==> src/rtl/instr_fetch_unit.sv <==
// Sequential RV32I fetch front end: one outstanding imem request, valid/ready issue to decode.
// Optional build macro ALIGN_CHECK_EN adds a FAULT state for misaligned redirect targets.
module instr_fetch_unit #(
  parameter logic [31:0] RESET_PC = 32'h0000_0000
) (
  input  logic        clk,
  input  logic        rst_n,
  output logic        imem_req,
  output logic [31:0] imem_addr,
  input  logic        imem_gnt,
  input  logic        imem_rvalid,
  input  logic [31:0] imem_rdata,
  input  logic        redirect_valid,
  input  logic [31:0] redirect_pc,
  output logic        inst_valid,
  input  logic        inst_ready,
  output logic [31:0] inst,
  output logic [31:0] inst_pc,
  output logic [6:0]  opcode,
  output logic [2:0]  funct3,
  output logic [6:0]  funct7,
  output logic        fetch_fault
);

  typedef enum logic [2:0] {StIdle, StReq, StWait, StHold, StFault} state_e;

  state_e      state_q, state_d;
  logic [31:0] pc_q, pc_d;
  logic [31:0] inst_q, inst_d;
  logic [31:0] inst_pc_q, inst_pc_d;
  logic        discard_q, discard_d;
  logic [31:0] redirect_tgt;
  logic        redirect_bad;
  logic        accept;
  state_e      redirect_state;

`ifdef ALIGN_CHECK_EN
  assign redirect_tgt = redirect_pc;
  assign redirect_bad = |redirect_pc[1:0];
  assign fetch_fault  = (state_q == StFault);
`else
  logic unused_redirect_bits;
  assign unused_redirect_bits = ^redirect_pc[1:0];
  assign redirect_tgt = {redirect_pc[31:2], 2'b00};
  assign redirect_bad = 1'b0;
  assign fetch_fault  = 1'b0;
`endif

  assign imem_req       = (state_q == StReq);
  assign imem_addr      = pc_q;
  assign inst_valid     = (state_q == StHold);
  assign accept         = imem_req & imem_gnt;
  assign redirect_state = redirect_bad ? StFault : StReq;

  assign inst    = inst_q;
  assign inst_pc = inst_pc_q;
  assign opcode  = inst_q[6:0];
  assign funct3  = inst_q[14:12];
  assign funct7  = inst_q[31:25];

  always_comb begin
    state_d   = state_q;
    pc_d      = pc_q;
    inst_d    = inst_q;
    inst_pc_d = inst_pc_q;
    discard_d = discard_q;
    unique case (state_q)
      StIdle: begin
        state_d = StReq;
        if (redirect_valid) begin
          pc_d    = redirect_tgt;
          state_d = redirect_state;
        end
      end
      StReq: begin
        if (redirect_valid) begin
          pc_d = redirect_tgt;
          if (accept) begin
            // The accepted request belongs to the old stream; its response must be dropped.
            discard_d = 1'b1;
            state_d   = redirect_bad ? StFault : StWait;
          end else begin
            state_d = redirect_state;
          end
        end else if (accept) begin
          state_d = StWait;
        end
      end
      StWait: begin
        if (redirect_valid) begin
          pc_d      = redirect_tgt;
          discard_d = ~imem_rvalid;
          if (redirect_bad)     state_d = StFault;
          else if (imem_rvalid) state_d = StReq;
        end else if (imem_rvalid) begin
          if (discard_q) begin
            discard_d = 1'b0;
            state_d   = StReq;
          end else begin
            inst_d    = imem_rdata;
            inst_pc_d = pc_q;
            pc_d      = pc_q + 32'd4;
            state_d   = StHold;
          end
        end
      end
      StHold: begin
        if (redirect_valid) begin
          pc_d    = redirect_tgt;
          state_d = redirect_state;
        end else if (inst_ready) begin
          state_d = StReq;
        end
      end
`ifdef ALIGN_CHECK_EN
      StFault: begin
        if (imem_rvalid) discard_d = 1'b0;
        if (redirect_valid) begin
          pc_d = redirect_tgt;
          // Keep a single outstanding request: drain a pending stale response first.
          if (!redirect_bad) state_d = (discard_q && !imem_rvalid) ? StWait : StReq;
        end
      end
`endif
      default: state_d = StIdle;
    endcase
  end

  always_ff @(posedge clk or negedge rst_n) begin
    if (!rst_n) begin
      state_q   <= StIdle;
      pc_q      <= RESET_PC;
      inst_q    <= '0;
      inst_pc_q <= '0;
      discard_q <= 1'b0;
    end else begin
      state_q   <= state_d;
      pc_q      <= pc_d;
      inst_q    <= inst_d;
      inst_pc_q <= inst_pc_d;
      discard_q <= discard_d;
    end
  end

endmodule

==> config.mk <==
export PLATFORM = asap7
export DESIGN_NAME = instr_fetch_unit
export DESIGN_NICKNAME = d
export VERILOG_FILES = /design/src/rtl/instr_fetch_unit.sv
export SDC_FILE = /design/constraint.sdc
export NUM_CORES = 1
export LEC_CHECK = 0
export BUFFER_PORTS_ARGS = -buffer_cell BUFx2_ASAP7_75t_R
export CAP_MARGIN = 20
export CORE_AREA = 1 1 17 17.2
export CORNER = WC
export CTS_CLUSTER_DIAMETER = 25
export DETAILED_ROUTE_END_ITERATION = 12
export DIE_AREA = 0 0 18 18.2
export PLACE_DENSITY = 0.53
export SLEW_MARGIN = 30
export SYNTH_ARGS = -nofsm -noshare
export SYNTH_HDL_FRONTEND = slang
export SYNTH_SLANG_ARGS = --single-unit
==> constraint.sdc <==
# times in ps, capacitances in fF
create_clock -name clk -period 560 [get_ports clk]
set_input_delay 112 -clock clk [delete_from_list [all_inputs] [get_ports clk]]
set_output_delay 112 -clock clk [all_outputs]
set_load 5 [all_outputs]
== After elaboration in Yosys (flattened, before gate mapping) ==
Index checks and enable logic that the tools add are counted.
Word-level totals
  flip-flop bits (word level): 100
  output and inout port bits: 116
  bits of input ports: 70
Operators by class
  reductions and logical operators: 8
  equal/unequal tests: 11
  bitwise gates (word level): 4
  muxes and demuxes: 20
  add/sub/neg operators: 1
Operators by type and width (count)
  32-bit two-way mux: 4
  32-bit case mux with 2 select lines: 1
  32-bit by 3-bit adder with 32-bit output, second input constant: 1
  3-bit two-way mux: 7
  3-bit case mux with 4 select lines: 1
  4-bit AND reduction: 3
  3-bit by 2-bit == test with 1-bit output, second input constant: 2
  2-bit by 1-bit != test with 1-bit output, second input constant: 3
  3-bit != test, second input constant: 2
  1-bit two-way mux: 4
  2-bit two-way mux: 2
  2-bit nonzero test: 2
  3-bit by 1-bit == test with 1-bit output, second input constant: 1
  3-bit zero test: 1
  3-bit by 1-bit != test with 1-bit output, second input constant: 1
  3-bit by 2-bit != test with 1-bit output, second input constant: 1
  1-bit NOT: 3
  3-bit AND reduction: 1
  3-bit OR reduction: 1
  2-bit != test, second input constant: 1
  1-bit case mux with 2 select lines: 1
  1-bit bitwise AND: 1

== Logic depth before layout (Yosys ltp) ==
Gate-level depths: netlist of the first run.
  depth after elaboration: 5
  depth in mapped cells: 8
  mapped depth without buffers: 5

== Worst setup path after synthesis of the first run ==
No wires, ideal clock.
  kind: reg2reg
  start point: reg pc_q[12] (netlist: imem_addr[12])
  end point: reg pc_q[24] (netlist: imem_addr[24])
  clock period less this slack: 489.8 ps
  buffers on the path: 2
  data arrival time: 456.8 ps
  required time: 527.0 ps
  stages on the path, launching flop included: 8
  setup slack: 70.2 ps
  cells stage by stage: DFFASRHQNx1 > OR5x1 > OR5x1 > BUFx6f > OR4x1 > NAND3x1 > OA211x2 > BUFx3
On the way
  cells in the longest elaborated chain, start to end: 5
Ends and longest elaborated chain
  from (decl): line 28  | logic [31:0] pc_q, pc_d;
  from (signal assigned): line 138  | pc_q <= pc_d;
  32-bit by 3-bit adder with 32-bit output: line 102  | pc_d = pc_q + 32'd4;
  32-bit two-way mux: line 96  | if (discard_q) begin
  32-bit two-way mux: line 95  | end else if (imem_rvalid) begin
  32-bit two-way mux: line 90  | if (redirect_valid) begin
  32-bit case mux with 2 select lines: line 67  | unique case (state_q)
No other way between the ends. The select of a mux whose other input is x is not followed.
A chain may end at the register's enable or synchronous reset.

== Worst setup path in the final report of the first run ==
  start point: reg pc_q[8] (netlist: imem_addr[8])
  end point: reg pc_q[24] (netlist: imem_addr[24])
The elaborated chain is that of the path after synthesis.

==> reports/results.tsv, run 1 <==
metric	value	unit
Ant. Diodes	0	
max incr delay on CP	132	ps
final setup fails	0	
Util after Layout	0.377	
Worst Clk Skew	6.90	ps
Final Critical Period	507	ps
drt pass-1 iters	3	
Distinct cells, synth	36	
Antenna Nets Post-Route	0	
GRT Residual Overflow	0	
chip height	18.2	µm
Reg area	36.0	µm²
Worst Setup Start Kind	flop	
Warnings, synthesis	1	
CP required	629	ps
cell area after synthesis	75.2	µm²
maxcap violations	0	
clock root buffer	BUFx4	
via count	5801	
clock latency on the worst-skew pair	97	ps
cts-stage hold buffer count	0	
Critical Path Sink Type	flop	
core footprint	254	µm²
wire length per cell	1.99	µm
area of the multi-input gates	29.8	µm²
# resized after CTS	0	
gpl congestion	0.534	
die width	18	µm
GRT Overall Usage	0.0688	
top post-synthesis cells by area	DFFASRHQNx1, AO21x1, INVx1	
Top Ports	186	
Worst EP arrival	576	ps
Iter 0 DRT Violations	124	
setup TNS	0	ps
period utilization	0.905	
slowest CP cell	OR5x1	
critical path, cell by cell	OR4x1 -> OR5x1 -> OR4x1 -> NAND3x1 -> OA211x2	
placed wire-length estimate	1.43	mm
proportion of layout cells with a drive suffix above 1	0.401	
# port buffers	178	
FFs w/ async S/R, synth	1.00	
sequential share of the synthesized area	0.479	
worst relative slew slack	0.381	
Via density	6.14	
FP Rows	59	
die area	328	µm²
clock-pin slew on the worst setup and hold paths	44	ps
Setup WS post-layout	53.4	ps
largest net degree at the start of global routing	51	
top cell type by total area after synthesis	DFFASRHQNx1	
Yosys reg bits	95	
leakage	973	nW
CTS tree	done	
Crit path max-delay family	simple AND/OR/NAND/NOR gates	
Hold Violations, Final	0	
first-pass GRT wire length	2.85	mm
Crit path top cell by count	OR4x1	
clk sink count	95	
Buf/Inv on CP	0	
Initial Utilization	0.296	
final wirelength	1.88	mm
Syn Inst Count	557	
crit path kind	flop to flop	
fin nets	892	
CTS Buffer Depth	2	
Synth Flop Type	DFFASRHQNx1	
filler instances	1352	
maximum vdd drop	2.67	mV
CTS Buf Count	9	
measured slew at the worst slew-check pin	198	ps
status	finished, final reports clean	
Setup Buffers After CTS	0	
area grow syn2layout	27.1	%
Max Freq	1970	MHz
H-tree depth	3	
Slew Limit Fails	0	
RSZ-0062 raised after global routing	false	
Post-Place Worst Slack	56.8	ps
P per Cell Area	7080	nW/µm²
syn avg cell area	0.135	µm²
vias in the first global route	5424	
Worst Hold Class	input pin to flop	
DRC viols	0	
Critical Path Fanout Max	15	
Synth top area share	0.479	
==> tightest hold or removal path, cell delays in order <==
cell	delay, ps
BUFx2	24
OAI21x1	17
AOI22x1	13
==> kinds of logic (layout without fill, tap and decap cells) <==
kind of cell,after synthesis,count (layout),share of synthesized area
buf+inv,159,331,0.124
compound gates,151,151,0.213
simple gates,149,149,0.182
flops,95,95,0.479
other cells,2,100,0.00116
xor+xnor,1,1,0.00213
==> registers in the layout (all words and copies together) (netlist names) <==
register	flops
inst	32
imem_addr	30
inst_pc	30
state_q	2
discard_q	1
==> Yosys cell counts, drive strengths merged (2+ instances only) <==
| cell | number |
|---|---|
| NAND2 | 33 |
| AO221 | 3 |
| OA211 | 3 |
| AO22 | 7 |
| AND4 | 2 |
| OAI22 | 2 |
| AOI22 | 12 |
| OR2 | 14 |
| DFFASRHQN | 95 |
| AO32 | 3 |
| OA21 | 43 |
| OR4 | 14 |
| OR3 | 19 |
| AO21 | 60 |
| BUF | 56 |
| AND2 | 39 |
| NOR2 | 10 |
| INV | 103 |
| OAI21 | 13 |
| AND3 | 8 |
| OR5 | 8 |
| AOI21 | 2 |
==> per-stage QoR <==
step	cell area (µm²)	hold WS, ps	power (mW)	cells
final	95.6	40.9	0.677	945
after global routing	95.6	31.6	0.704	945
after CTS	95.6	36.8	0.684	945
after detailed placement	94.0	87.2	0.596	929
after global placement	94.0	85.6	0.595	929
after floorplan	79.5	80.7	0.505	655
==> power breakdown <==
group	internal [mW]	switching (mW)	leakage, nW
registers	0.208	0.0234	209
clock network	0.0343	0.0540	26.6
logic	0.130	0.226	737
==> per-layer routing <==
metal	vias to the layer above	GRT usage	wire, µm	share of wire
M5	0	0.0253	90	0.048
M4	93	0.0294	199	0.11
M3	324	0.125	806	0.43
M7	-	0	0	0
M6	0	0	0	0
M1	2223	-	-	-
M2	3161	0.161	781	0.42
==> cell type report <==
cell class,count,share of cell area
inverter,103,0.0471
tie,100,0.0458
timing repair buffer,212,0.165
clock inverter,4,0.00366
tap,118,0.0360
sequential,95,0.377
clock buffer,12,0.0133
multi-input combinational,301,0.312
==> cell usage in the layout, fill, tap and decap left out, types with 5 or more instances in the layout <==
cell type and instances:
NAND2x1 33, OR3x1 19, BUFx4 10, AO21x1 60, AO22x1 7, AND3x1 8, OR2x2 13, OAI21x1 13
TIEHIx1 95, OR5x1 8, AOI22x1 12, INVx1 103, AND2x2 39, NOR2x1 10, BUFx2 206, TIELOx1 5
OA21x2 43, OR4x1 12, DFFASRHQNx1 95
==> worst paths after layout <==
check | from | endpoint | slack, ps | cells after the start
hold reg to reg | inst_pc[22]$_DFFE_PN0P_ | inst_pc[22]$_DFFE_PN0P_ | 89 | 1
setup / recovery | imem_addr[8]$_DFFE_PN0P_ | imem_addr[24]$_DFFE_PN0P_ | 53 | 5
hold / removal | redirect_pc[13] | imem_addr[13]$_DFFE_PN0P_ | 41 | 3
setup reg to reg | imem_addr[8]$_DFFE_PN0P_ | imem_addr[24]$_DFFE_PN0P_ | 53 | 5
min in group asynchronous | rst_n | state_q[1]$_DFFE_PN0P_ | 48 | 1
max in group asynchronous | rst_n | imem_addr[23]$_DFFE_PN0P_ | 373 | 2
(Power assumes the default switching activity.)
==> run 2: changes to the inputs <==
Settings changed: CTS_BUF_LIST set to BUFx2_ASAP7_75t_R BUFx4_ASAP7_75t_R BUFx8_ASAP7_75t_R.
==> run 2 against run 1 <==
Compared with the run above: clock-buffer cell count fell by 1; total power shrank 0.81%; setup slack got worse by 0.60 ps; clock power shrank 6.2%; die area is the same; critical path type unchanged.
==> reports/results.tsv, run 2 (synthesis results as in run 1) <==
metric	value	unit	change
status	finished, final reports clean		
Worst Setup Start Kind	flop		
Worst Clk Skew	6.90	ps	+0.000780 ps
Routed M4 length	199	µm	unchanged
period utilization	0.906		+0.00108
Slew Limit Fails	0		unchanged
die width	18	µm	unchanged
RSZ-0062 raised after global routing	false		
clock latency on the worst-skew pair	97	ps	about the same
GRT Overall Usage	0.0688		unchanged
final setup fails	0		unchanged
Crit path top cell by count	OR4x1		
H-tree depth	3		unchanged
Top Ports	186		unchanged
vias in the first global route	5424		unchanged
Max Freq	1970	MHz	-0.12%
M2 wire length	781	µm	unchanged
die area	328	µm²	unchanged
CP required	629	ps	about the same
proportion of layout cells with a drive suffix above 1	0.401		unchanged
chip height	18.2	µm	unchanged
crit path kind	flop to flop		
# port buffers	178		unchanged
Via density	6.16		+0.29%
Worst Hold Depth	3		unchanged
clock root buffer	BUFx4		
# resized after CTS	0		unchanged
slowest CP cell	OR5x1		
DR WL M3	809	µm	+0.37%
first-pass GRT wire length	2.85	mm	unchanged
maxcap violations	0		unchanged
critical path, cell by cell	OR4x1 -> OR5x1 -> OR4x1 -> NAND3x1 -> OA211x2		
commonest cells after routing, fill and taps aside	BUFx2, INVx1, DFFASRHQNx1, TIEHIx1, AO21x1		
Setup Buffers After CTS	0		unchanged
Critical Path Fanout Max	15		unchanged
CTS Buffer Depth	2		unchanged
reg2reg path depth	5		unchanged
Worst Hold Class	input pin to flop		
gpl congestion	0.534		unchanged
GRT Residual Overflow	0		unchanged
DR top layer	M5		
CTS tree	done		
area grow syn2layout	26.9	%	
flip-flop count of the largest register, all copies and words added	32		unchanged
placed wire-length estimate	1.43	mm	unchanged
reg-to-reg startpoint	imem_addr[8]$_DFFE_PN0P_		
Worst R2R Setup Slack	53	ps	about the same
Buf/Inv on CP	0		unchanged
cts-stage hold buffer count	0		unchanged
Crit path max-delay family	simple AND/OR/NAND/NOR gates		
Initial Utilization	0.296		unchanged
drt pass-1 iters	3		unchanged
wire length per cell	1.99	µm	about the same
FF-to-FF End	imem_addr[24]$_DFFE_PN0P_		
maximum vdd drop	2.67	mV	about the same
max incr delay on CP	132	ps	about the same
leakage	969	nW	-0.36%
via count	5818		+0.29%
largest net degree at the start of global routing	51		unchanged
most common cell after layout, fill and taps aside	BUFx2		
worst relative slew slack	0.382		+0.00113
Final Critical Period	507	ps	+0.604 ps
Worst EP arrival	576	ps	about the same
HP Start	redirect_pc[13]		
Antenna Nets Post-Route	0		unchanged
Iter 0 DRT Violations	121		-2.4%
P per Cell Area	7030	nW/µm²	-0.65%
Util after Layout	0.376		-0.000575
clock-pin slew on the worst setup and hold paths	44	ps	about the same
DRC viols	0		unchanged
clk sink count	95		unchanged
Critical Path Sink Type	flop		
filler instances	1352		unchanged
core footprint	254	µm²	unchanged
Hold Violations, Final	0		unchanged
WHS Endpoint	imem_addr[13]$_DFFE_PN0P_		
setup TNS	0	ps	unchanged
CTS Buf Count	9		unchanged
FP Rows	59		unchanged
Fin Hold WS	40.9	ps	-0.0150 ps
measured slew at the worst slew-check pin	198	ps	-0.362 ps
final wirelength	1.88	mm	about the same
fin nets	892		unchanged
Ant. Diodes	0		unchanged
## run 2: cell types whose count changed in the layout (fill, tap and decap cells not counted)
cell / previous run / this run
BUFx10: 1 / 0
INVx2: 0 / 1
## run 2: layout make-up
| cell class | instances | area [µm²] | share of cell area |
|---|---|---|---|
| Clock inverter | 5 | 0.408 | 0.00428 |
| Multi-Input combinational cell | 301 | 29.8 | 0.313 |
| Sequential cell | 95 | 36.0 | 0.377 |
| Clock buffer | 11 | 1.06 | 0.0112 |
| Timing Repair Buffer | 212 | 15.8 | 0.166 |
| Tap cell | 118 | 3.44 | 0.0360 |
| Tie cell | 100 | 4.37 | 0.0458 |
| Inverter | 103 | 4.51 | 0.0472 |
## run 2: routing by layer
metal / up-vias / GRT usage
M2: 3184 / 0.161
M1: 2223 / -
M3: 318 / 0.125
M4: 93 / 0.0294
M6: 0 / 0
M7: - / 0
M5: 0 / 0.0253
## run 2: how the worst max path moves through the flow
| stage | from | to | slack, ps | depth (start not counted) |
|---|---|---|---|---|
| finish | imem_addr[8]$_DFFE_PN0P_ | imem_addr[24]$_DFFE_PN0P_ | 53 | 5 |
| floorplan | imem_addr[12]$_DFFE_PN0P_ | imem_addr[24]$_DFFE_PN0P_ | 70 | 7 |
| global placement | redirect_valid | inst_pc[15]$_DFFE_PN0P_ | 61 | 5 |
| global route | imem_addr[8]$_DFFE_PN0P_ | imem_addr[24]$_DFFE_PN0P_ | 39 | 5 |
| CTS | imem_addr[8]$_DFFE_PN0P_ | imem_addr[24]$_DFFE_PN0P_ | 54 | 5 |
| detailed placement | redirect_valid | inst_pc[15]$_DFFE_PN0P_ | 57 | 5 |
## run 2: where the power goes
group / switching [mW] / total [mW] / leakage, nW / internal [mW]
registers: 0.0234 / 0.231 / 209 / 0.208
clock network: 0.0540 / 0.0828 / 23.1 / 0.0288
logic: 0.226 / 0.357 / 737 / 0.130
total: 0.304 / 0.671 / 969 / 0.366
## run 2: worst min-delay path, delay by kind of cell
| family | cells | cell delay (ps) |
|---|---|---|
| AO/OA/AOI/OAI | 2 | 30 |
| buffers and inverters | 1 | 24 |
## run 2: per-stage QoR
stage | cells | cell area (µm²) | power, mW | worst slack (ps)
final | 945 | 95.5 | 0.671 | 52.8
after global routing | 945 | 95.5 | 0.699 | 39.4
after CTS | 945 | 95.5 | 0.678 | 54.4
after detailed placement | 929 | 94.0 | 0.596 | 56.8
after global placement | 929 | 94.0 | 0.595 | 61.4
after floorplan | 655 | 79.5 | 0.505 | 70.2
